[src/rtl/adc_word_sequencer.sv]
// Wide add-with-carry built from a WIDTH-bit adder slice, one slice per clock,
// least-significant first, with the carry held in a register between slices.
module adc_word_sequencer #(
  parameter int WIDTH = 3,
  parameter int WORDS = 4,
  localparam int N     = WIDTH * WORDS,
  localparam int IDX_W = (WORDS > 1) ? $clog2(WORDS) : 1
) (
  input  logic         CLK,
  input  logic         ASYNCRESETN,
  input  logic         in_valid,
  output logic         in_ready,
  input  logic [N-1:0] A,
  input  logic [N-1:0] B,
  input  logic         CIN,
  output logic         out_valid,
  input  logic         out_ready,
  output logic [N-1:0] O,
  output logic         COUT,
  output logic         busy
);

  typedef enum logic [1:0] {
    ST_IDLE = 2'd0,
    ST_RUN  = 2'd1,
    ST_DONE = 2'd2
  } state_t;

  state_t           state_r;
  state_t           state_nx_s;
  logic [IDX_W-1:0] idx_r;
  logic             carry_r;
  logic [N-1:0]     a_r;
  logic [N-1:0]     b_r;
  logic [N-1:0]     o_r;
  logic             cout_r;
  logic [WIDTH-1:0] a_slice_s;
  logic [WIDTH-1:0] b_slice_s;
  logic [WIDTH:0]   sum_s;
  logic             idx_last_s;

  // Current slice operands and the narrow adder itself.
  always_comb begin
    a_slice_s  = a_r[32'(idx_r) * WIDTH +: WIDTH];
    b_slice_s  = b_r[32'(idx_r) * WIDTH +: WIDTH];
    sum_s      = {1'b0, a_slice_s} + {1'b0, b_slice_s} + {{WIDTH{1'b0}}, carry_r};
    idx_last_s = (idx_r == IDX_W'(WORDS - 1));
  end

  // Next-state decode for the IDLE -> RUN -> DONE sequence.
  always_comb begin
    state_nx_s = state_r;
    case (state_r)
      ST_IDLE: begin
        if (in_valid) begin
          state_nx_s = ST_RUN;
        end else begin
          state_nx_s = ST_IDLE;
        end
      end
      ST_RUN: begin
        if (idx_last_s) begin
          state_nx_s = ST_DONE;
        end else begin
          state_nx_s = ST_RUN;
        end
      end
      ST_DONE: begin
        if (out_ready) begin
          state_nx_s = ST_IDLE;
        end else begin
          state_nx_s = ST_DONE;
        end
      end
      default: state_nx_s = ST_IDLE;
    endcase
  end

  // State register.
  always_ff @(posedge CLK or negedge ASYNCRESETN) begin
    if (!ASYNCRESETN) begin
      state_r <= ST_IDLE;
    end else begin
      state_r <= state_nx_s;
    end
  end

  // Operand capture, slice write-back and carry chaining; reset wipes any partial result.
  always_ff @(posedge CLK or negedge ASYNCRESETN) begin
    if (!ASYNCRESETN) begin
      idx_r   <= '0;
      carry_r <= 1'b0;
      a_r     <= '0;
      b_r     <= '0;
      o_r     <= '0;
      cout_r  <= 1'b0;
    end else begin
      case (state_r)
        ST_IDLE: begin
          if (in_valid) begin
            a_r     <= A;
            b_r     <= B;
            carry_r <= CIN;
            idx_r   <= '0;
          end
        end
        ST_RUN: begin
          o_r[32'(idx_r) * WIDTH +: WIDTH] <= sum_s[WIDTH-1:0];
          carry_r <= sum_s[WIDTH];
          // Index saturates at the last slice; the FSM leaves RUN on that edge.
          if (idx_last_s) begin
            cout_r <= sum_s[WIDTH];
          end else begin
            idx_r <= idx_r + IDX_W'(1);
          end
        end
        ST_DONE: begin
          cout_r <= cout_r;
        end
        default: begin
          idx_r <= '0;
        end
      endcase
    end
  end

  assign in_ready  = (state_r == ST_IDLE);
  assign out_valid = (state_r == ST_DONE);
  assign busy      = (state_r == ST_RUN) || (state_r == ST_DONE);
  assign O         = o_r;
  assign COUT      = cout_r;

endmodule

[config.mk]
export PLATFORM = asap7
export DESIGN_NAME = adc_word_sequencer
export DESIGN_NICKNAME = d
export VERILOG_FILES = /design/src/rtl/adc_word_sequencer.sv
export SDC_FILE = /design/constraint.sdc
export NUM_CORES = 1
export LEC_CHECK = 0
export ABC_AREA = 1
export BUFFER_PORTS_ARGS = -buffer_cell BUFx3_ASAP7_75t_R
export CAP_MARGIN = 20
export CORE_AREA = 1 1 8.5 8.7
export CORNER = BC
export DETAILED_ROUTE_END_ITERATION = 10
export DIE_AREA = 0 0 9.5 9.7
export PLACE_DENSITY_LB_ADDON = 0.2
export SYNTH_ARGS = -nofsm -noshare
export SYNTH_HDL_FRONTEND = slang
export SYNTH_SLANG_ARGS = --single-unit
[constraint.sdc]
# times in ps, capacitances in fF
create_clock -name CLK -period 720 [get_ports CLK]
set_input_delay 36 -clock CLK [delete_from_list [all_inputs] [get_ports CLK]]
set_output_delay 36 -clock CLK [all_outputs]
set_load 10 [all_outputs]
==> results.ini, run 1 <==
[cts]
ctsHoldBuffers = 0
cts_setup_buffers = 0
clk_latency_ps = 39
cts_tree = built
ctsHtreeMaxLevel = 2
clkTransAtPathRegs_ps = 27
clock-root-buffer = BUFx2
cts_max_path_buffers = 2
cts_buffers = 5
cts_resized = 0
cts.sinks = 42

[yosys]
synth-seq-cells = 42
synthCells = 230
syn_area_sq_um = 32.3
synth_cell_types = 27
yosysSeqAreaShare = 0.493
avgSynthCellArea_sq_um = 0.140
yosysWarnings = 1

[pwr]
power_frac_seq = 0.314
internal_power_mw = 0.318
ir_drop_mv = 3.31
leakagePower_nw = 18.3
power.density_mw_per_mm2 = 15200
power.share.clock = 0.090
netSwitchingPower_mw = 0.285
swShare = 0.472
fin_total_pwr_mw = 0.603
combinationalPowerShare = 0.596

[timing]
slew_violations = 0
max-slew-margin-rel = 0.621
worst_pin_slew_ps = 121
rsz0062_at_grt = no
hold_ws_ps = 4.33
finalClockSkew_ps = 3.83
period_share = 0.478
setup_violations = 0
clock.fmax_ghz = 2.91
final_hold_viol_count = 0
setup_ws_ps = 376
period_needed_ps = 344
fin_setup_tns_ps = 0

[global_route]
grt_first_pass_wirelength_um = 890
groute.usage.overall = 0.0734
grt_start_max_net_pins = 50
grt_pass1_vias = 2028
overflow = 0

[cells_and_area]
syn_to_final_growth_pct = 22.7
layout_common_cells = 47 x NOR2x1, 45 x BUFx3, 42 x DFFASRHQNx1, 42 x TIEHIx1, 38 x INVx1
mostFrequentLayoutCell = NOR2x1
drive_gt1_frac = 0.241
stdcell_area_sq_um = 39.6
final_util = 0.703
fin_cells = 372
antennaDiodeCount = 0
layout.nets = 346

[route]
wirelength_um = 504
drt-wirelength-per-cell_um = 1.35
vias = 2058
wl_m4_um = 57
wl_m2_um = 180
drtIter0Drc = 17
antenna_left = 0
dr.pass1.iters = 3
drc = 0
dr_wl_m3_um = 242
via_per_inst = 5.53

[die]
design.portCount = 45
start_util = 0.573
die_x_um = 9.50
die_area_sq_um = 92.2
core_sq_um = 56.3
rows = 28
die-height_um = 9.70

[worst_setup_path]
crit_path_end = O[10]
ff2ff_path_depth = 9
cp_slowest_cell = DFFASRHQNx1
crit_type = reg -> reg
r2r-start = idx_r[0]
max_stage_delay_ps = 91
endpoint_kind = flip-flop
critPathRequiredTime_ps = 746
r2r_slack_ps = 376
crit_path_start_kind = flip-flop
r2r_end = O[10]
critPathLaunch = idx_r[0]
critPathMaxFanout = 12
crit_arrival_ps = 370
cp_cell_sequence = NOR2x1 -> INVx1 -> OA22x2 -> OA211x2 -> FAx1 -> INVx1 -> FAx1 -> AND3x1 -> AO21x1

[placed_design]
dpl_cell_area_sq_um = 38.8
dp_slack_ps = 382
dp_cells = 364
io_buffers = 44
routabilityCongestion = 0.515
dpl.hpwl_um = 388

[worst_hold_path]
hold_class = in -> async

[outcome]
outcome = finished clean

[run]
cap_violations = 0

-- worst max-delay path, delay by kind of cell, from the launching register on --
family / cells / cell delay (ps)
compound gates: 3 / 61
fa+ha+maj: 2 / 75
buf+inv: 2 / 39
flops: 1 / 91
simple gates: 2 / 64
-- sequential cells by signal, indices dropped and copies added, names as in the netlist --
register / count
b_r: 12
carry_r: 1
O: 12
a_r: 12
idx_r: 2
COUT: 1
state_r: 2
-- logic make-up after synthesis --
family                     after synthesis  synth area share
and+or+nand+nor                         76             0.216
xor gates and xnor gates                 1           0.00497
AOI/OAI and AO/OA                       60             0.188
DFF                                     42             0.493
adders and majority gates                2            0.0126
other                                    1           0.00136
buffers and inverters                   48            0.0831
-- power by group through the flow --
stage | Combinational, mW | Clock (mW) | Sequential, mW
after floorplan | 0.326 | 0 | 0.181
after global placement | 0.357 | 0 | 0.192
after detailed placement | 0.360 | 0 | 0.193
after CTS | 0.361 | 0.0551 | 0.190
after global routing | 0.376 | 0.0573 | 0.193
final | 0.359 | 0.0541 | 0.190
-- area by class of cell --
cell class / count / area [sq um]
tie: 42 / 1.84
tap: 56 / 1.63
timing repair buffer: 45 / 3.94
sequential: 42 / 15.9
multi-input combinational: 139 / 13.6
fill: 311 / 16.7
clock buffer: 8 / 0.846
inverter: 40 / 1.81
-- metal layers --
layer / vias to the layer above / global-route usage / share of wire
M1: 839 / - / -
M2: 1081 / 0.162 / 0.36
M3: 115 / 0.137 / 0.48
M4: 23 / 0.0369 / 0.11
M5: 0 / 0.0279 / 0.044
M6: 0 / 0 / 0
M7: - / 0 / 0
-- worst min path at each step --
stage,startpoint,slack (ps),cells past startpoint,endpoint
finish,ASYNCRESETN,4,1,COUT
global route,B[7],2,2,b_r[7]
CTS,A[3],4,2,a_r[3]
detailed placement,O[5],48,3,O[5]
global placement,O[2],48,3,O[2]
floorplan,ASYNCRESETN,19,0,COUT
-- Yosys cell counts (all sizes together) --
library cell	n	area [sq um]
AOI22	2	0.292
AO32	1	0.117
TIEHI	1	0.0437
FA	2	0.408
DFFASRHQN	42	15.9
OR2	3	0.292
BUF	8	0.875
NAND2	14	1.46
OA22	2	0.292
XOR2	1	0.160
AOI21	9	1.05
OAI21	4	0.467
OAI22	1	0.146
NAND3	1	0.160
AO21	37	3.24
AO221	1	0.146
AND3	3	0.262
OA211	2	0.233
INV	40	1.81
OA21	1	0.102
AND2	8	0.700
NOR2	47	4.11
Note: power is estimated with default switching activity, not from simulation.
==> inputs of run 2 (changes only) <==
--- a/config.mk
+++ b/config.mk
@@ -8,10 +8,10 @@
 export ABC_AREA = 1
 export BUFFER_PORTS_ARGS = -buffer_cell BUFx3_ASAP7_75t_R
 export CAP_MARGIN = 20
-export CORE_AREA = 1 1 8.5 8.7
+export CORE_AREA = 1 1 8.7 8.9
 export CORNER = BC
 export DETAILED_ROUTE_END_ITERATION = 10
-export DIE_AREA = 0 0 9.5 9.7
+export DIE_AREA = 0 0 9.7 9.9
 export PLACE_DENSITY_LB_ADDON = 0.2
 export SYNTH_ARGS = -nofsm -noshare
 export SYNTH_HDL_FRONTEND = slang
==> constraint.sdc (replaced) <==
# times in ps, capacitances in fF
create_clock -name CLK -period 355 [get_ports CLK]
set_input_delay 17.75 -clock CLK [delete_from_list [all_inputs] [get_ports CLK]]
set_output_delay 17.75 -clock CLK [all_outputs]
set_load 10 [all_outputs]
==> results.ini, run 2 (synthesis gave the netlist of run 1 again) <==
[outcome]
outcome = finished clean

[cells_and_area]
layout.nets = 400  ; +16%
syn_to_final_growth_pct = 35.1
fin_cells = 426  ; +15%
drive_gt1_frac = 0.351  ; +0.111
antennaDiodeCount = 0  ; unchanged
layout_common_cells = 59 x BUFx2, 47 x NOR2x1, 45 x BUFx3
final_util = 0.753  ; +0.0494
mostFrequentLayoutCell = BUFx2

[pwr]
ir_drop_mv = 6.12  ; +85%
swShare = 0.471  ; -0.00116
power.density_mw_per_mm2 = 28500  ; +87%
internal_power_mw = 0.657  ; +110%
power_frac_seq = 0.302  ; -0.012
combinationalPowerShare = 0.609  ; +0.013
leakagePower_nw = 20.8  ; +13%
power.share.clock = 0.089  ; about the same
netSwitchingPower_mw = 0.585  ; +110%
fin_total_pwr_mw = 1.24  ; +110%

[timing]
hold_ws_ps = 2.34  ; -1.99 ps
fin_setup_tns_ps = 0  ; unchanged
slew_violations = 0  ; unchanged
final_hold_viol_count = 0  ; unchanged
max-slew-margin-rel = 0.615  ; -0.00620
clock.fmax_ghz = 3.17  ; +8.9%
setup_violations = 0  ; unchanged
period_needed_ps = 316  ; -28.2 ps
worst_pin_slew_ps = 123  ; +1.98 ps
period_share = 0.890  ; +0.412
finalClockSkew_ps = 3.89  ; +0.0631 ps
rsz0062_at_grt = no

[route]
wirelength_um = 579  ; +15%
antenna_left = 0  ; unchanged
drtIter0Drc = 59  ; +42
dr.pass1.iters = 4  ; +1
vias = 2363  ; +15%
drc = 0  ; unchanged
via_per_inst = 5.55  ; +0.27%
drt-wirelength-per-cell_um = 1.36  ; +0.32%

[global_route]
grt_pass1_vias = 2337  ; +15%
overflow = 0  ; unchanged
groute.usage.overall = 0.0807  ; +0.00727
grt_start_max_net_pins = 43  ; -14%
grt_first_pass_wirelength_mm = 1.01  ; +13%

[worst_hold_path]
hold_class = in -> reg

[die]
rows = 28  ; unchanged
start_util = 0.557  ; -0.0161
design.portCount = 45  ; unchanged
core_sq_um = 58.0  ; +2.9%
die_x_um = 9.70  ; +2.1%
die-height_um = 9.90  ; +2.1%
die_area_sq_um = 96.0  ; +4.2%

[worst_setup_path]
cp_slowest_cell = DFFASRHQNx1
endpoint_kind = flip-flop
cp_top_family = adder cells
crit_path_start_kind = flip-flop
max_stage_delay_ps = 71  ; -20 ps
cp_cell_sequence = NOR2x1 -> INVx1 -> OA22x2 -> OA211x2 -> FAx1 -> INVx1 -> FAx1 -> AND3x1 -> AO21x1
crit_type = reg -> reg
crit_buf_inv = 2  ; unchanged
crit_arrival_ps = 343  ; -27 ps
critPathRequiredTime_ps = 382  ; -364 ps
critPathMaxFanout = 7  ; -5

[placed_design]
routabilityCongestion = 0.535  ; +3.9%
dp_cells = 365  ; +0.27%
dpl.hpwl_um = 404  ; +4.1%
io_buffers = 44  ; unchanged

[cts]
clock-root-buffer = BUFx2
clk_latency_ps = 40  ; about the same
clkTransAtPathRegs_ps = 28  ; +2 ps
cts_buffers = 5  ; unchanged
ctsHoldBuffers = 53  ; +53
ctsHtreeMaxLevel = 2  ; unchanged
cts_max_path_buffers = 2  ; unchanged
cts_tree = built
cts_resized = 0  ; unchanged
cts.sinks = 42  ; unchanged
cts_setup_buffers = 0  ; unchanged

[run]
cap_violations = 0  ; unchanged

## run 2: cell types whose count changed in the layout (fill, tap and decap cells not counted)
cell    before  now
BUFx2        6   59
BUFx6f       0    1
## run 2: path summary, 6_finish.rpt
kind	from	endpoint	slack (ps)	cells after the start
worst max-delay path	idx_r[1]	O[10]	39	9
worst min-delay path	out_ready	state_r[1]	2	4
worst max register to register	idx_r[1]	O[10]	39	9
worst min register to register	O[2]	O[2]	48	3
max in group asynchronous	ASYNCRESETN	O[0]	297	4
min in group asynchronous	ASYNCRESETN	O[2]	10	3
## run 2: worst register-to-register path: stages (launching register included)
cell and delay (ps):
DFFASRHQNx1 71, NOR2x1 29, INVx1 19, OA22x2 21, OA211x2 28, FAx1 18, INVx1 20, FAx1 60
AND3x1 25, AO21x1 12
## run 2: cell type report
type                    instances  area (sq um)
repair buffers                 99          7.95
multi-input cells             139          13.6
well taps                      56          1.63
clock buffers                   8         0.846
fillers                       304          14.3
inverters                      40          1.81
tie cells                      42          1.84
flip-flops and latches         42          15.9
## run 2: per-layer routing
metal | wire (um) | global-route usage
M7 | 0 | 0
M6 | 0 | 0
M5 | 23 | 0.0295
M4 | 57 | 0.0314
M3 | 294 | 0.170
M2 | 203 | 0.163
## run 2: through the flow
| stage | setup slack, ps | instance area [sq um] |
|---|---|---|
| global placement | 50.2 | 38.9 |
| global route | 24.3 | 43.6 |
| CTS | 40.2 | 43.6 |
| finish | 39.1 | 43.6 |
| floorplan | 61.5 | 34.1 |
| detailed placement | 44.4 | 38.9 |
## run 2: power groups by stage
stage	clock, mW	sequential [mW]	combinational [mW]
after floorplan	0	0.366	0.661
after global placement	0	0.380	0.737
after detailed placement	0	0.380	0.747
after CTS	0.112	0.375	0.760
after global routing	0.117	0.380	0.791
final	0.110	0.375	0.757
==> inputs of run 3 (changes only) <==
--- a/config.mk
+++ b/config.mk
@@ -8,10 +8,10 @@
 export ABC_AREA = 1
 export BUFFER_PORTS_ARGS = -buffer_cell BUFx3_ASAP7_75t_R
 export CAP_MARGIN = 20
-export CORE_AREA = 1 1 8.7 8.9
+export CORE_AREA = 1 1 8.5 8.7
 export CORNER = BC
 export DETAILED_ROUTE_END_ITERATION = 10
-export DIE_AREA = 0 0 9.7 9.9
+export DIE_AREA = 0 0 9.5 9.7
 export PLACE_DENSITY_LB_ADDON = 0.2
 export SYNTH_ARGS = -nofsm -noshare
 export SYNTH_HDL_FRONTEND = slang
==> constraint.sdc (replaced) <==
# times in ps, capacitances in fF
create_clock -name CLK -period 389 [get_ports CLK]
set_input_delay 19.45 -clock CLK [delete_from_list [all_inputs] [get_ports CLK]]
set_output_delay 19.45 -clock CLK [all_outputs]
set_load 10 [all_outputs]
==> results.ini, run 3 (synthesis gave the netlist of run 1 again) <==
[global_route]
grt_start_max_net_pins = 50  ; +16%
groute.usage.overall = 0.0758  ; -0.00484
use_m3 = 0.146  ; -0.0249
overflow = 0  ; unchanged
busiest_layer = M2
grt_util_m2 = 0.166  ; +0.00329
m4_usage = 0.0338  ; +0.00237
grt_pass1_vias = 2185  ; -6.5%
grt_first_pass_wirelength_um = 925  ; -8.1%

[pwr]
leakagePower_nw = 20.4  ; -2.0%
power_frac_seq = 0.301  ; about the same
internal_power_mw = 0.598  ; -9.0%
ir_drop_mv = 6.01  ; -1.8%
netSwitchingPower_mw = 0.532  ; -9.0%
power.density_mw_per_mm2 = 26300  ; -7.7%
swShare = 0.471  ; about the same
power.share.clock = 0.089  ; about the same
combinationalPowerShare = 0.610  ; about the same

[placed_design]
dp_slack_ps = 78.8  ; +34.4 ps
routabilityCongestion = 0.515  ; -3.7%
dpl.hpwl_um = 393  ; -2.7%
io_buffers = 44  ; unchanged

[cts]
cts.sinks = 42  ; unchanged
cts_setup_buffers = 0  ; unchanged
ctsHtreeMaxLevel = 2  ; unchanged
cts_buffers = 5  ; unchanged
cts_resized = 0  ; unchanged
clk_latency_ps = 40  ; about the same
ctsHoldBuffers = 28  ; -47%
clock-root-buffer = BUFx2
cts_max_path_buffers = 2  ; unchanged
clkTransAtPathRegs_ps = 28  ; about the same
cts_tree = built

[route]
vias = 2279  ; -3.6%
drc = 0  ; unchanged
wirelength_um = 550  ; -5.0%
drtIter0Drc = 40  ; -32%
drt-wirelength-per-cell_um = 1.32  ; -3.2%
dr.pass1.iters = 2  ; -2
antenna_left = 0  ; unchanged
via_per_inst = 5.45  ; -1.7%

[die]
rows = 28  ; unchanged
start_util = 0.573  ; +0.0161
die-height_um = 9.70  ; -2.0%
die_area_sq_um = 92.2  ; -4.0%
core_sq_um = 56.3  ; -2.8%
design.portCount = 45  ; unchanged
die_x_um = 9.50  ; -2.1%

[timing]
setup_ws_ps = 71.1  ; +32.0 ps
period_share = 0.817  ; -0.0727
period_needed_ps = 318  ; +1.99 ps
rsz0062_at_grt = no
clock.fmax_ghz = 3.15  ; -0.63%
slew_violations = 0  ; unchanged
final_hold_viol_count = 0  ; unchanged
finalClockSkew_ps = 4.01  ; +0.112 ps
worst_pin_slew_ps = 131  ; +7.71 ps
max-slew-margin-rel = 0.591  ; -0.0241
setup_violations = 0  ; unchanged
fin_setup_tns_ps = 0  ; unchanged

[worst_setup_path]
critPathMaxFanout = 7  ; unchanged
crit_arrival_ps = 344  ; +2 ps
crit_type = reg -> reg
endpoint_kind = flip-flop
critPathRequiredTime_ps = 416  ; +34 ps
crit_path_start_kind = flip-flop

[cells_and_area]
drive_gt1_frac = 0.337  ; -0.0143
antennaDiodeCount = 0  ; unchanged
layout.nets = 392  ; -2.0%
syn_to_final_growth_pct = 33.2
mostFrequentLayoutCell = BUFx2
layout_common_cells = 51 x BUFx2, 47 x NOR2x1, 46 x BUFx3

[run]
cap_violations = 0  ; unchanged

[outcome]
outcome = finished clean

[worst_hold_path]
hold_class = in -> reg

run 3: cell types whose count changed in the layout (fill, tap and decap cells not counted):
| cell | before | now |
|---|---|---|
| BUFx6f | 1 | 0 |
| BUFx3 | 45 | 46 |
| BUFx2 | 59 | 51 |
run 3: path summary, 6_finish.rpt:
check | startpoint | to | slack (ps) | cells past startpoint
setup / recovery | idx_r[1] | O[10] | 71 | 9
max in group asynchronous | ASYNCRESETN | b_r[9] | 355 | 3
min in group asynchronous | ASYNCRESETN | COUT | 10 | 3
hold reg to reg | O[8] | O[8] | 49 | 3
hold / removal | CIN | carry_r | 1 | 4
setup reg to reg | idx_r[1] | O[10] | 71 | 9
run 3: routing by layer:
metal | vias to the layer above | routed length [um]
M1 | 931 | -
M2 | 1191 | 194
M3 | 126 | 274
M4 | 31 | 56
M5 | 0 | 25
M6 | 0 | 0
M7 | - | 0
run 3: cell type report:
class	instances	area, sq um
Tap cell	56	1.63
Timing Repair Buffer	91	7.30
Clock buffer	8	0.846
Inverter	40	1.81
Tie cell	42	1.84
Fill cell	286	13.4
Sequential cell	42	15.9
Multi-Input combinational cell	139	13.6
run 3: metrics by stage:
stage,cell area [sq um],hold slack [ps],utilization,cells,power (mW)
after floorplan,34.1,2.55,-,271,0.938
after global placement,38.9,33.2,0.690,365,1.02
after detailed placement,38.9,33.4,0.690,365,1.03
after CTS,41.7,0.144,0.741,401,1.13
after global routing,43.0,0.0701,0.763,418,1.17
final,43.0,1.02,0.763,418,1.13
run 3: power groups by stage:
stage / logic [mW] / clock network (mW) / registers, mW
after global routing: 0.719 / 0.105 / 0.345
after detailed placement: 0.681 / 0 / 0.344
after floorplan: 0.604 / 0 / 0.334
after CTS: 0.688 / 0.101 / 0.340
after global placement: 0.674 / 0 / 0.344
final: 0.690 / 0.101 / 0.340
run 3: worst max-delay path, stage by stage (launching register included):
cell         delay [ps]
DFFASRHQNx1          72
NOR2x1               30
INVx1                20
OA22x2               22
OA211x2              28
FAx1                 18
INVx1                20
FAx1                 59
AND3x1               25
AO21x1               12
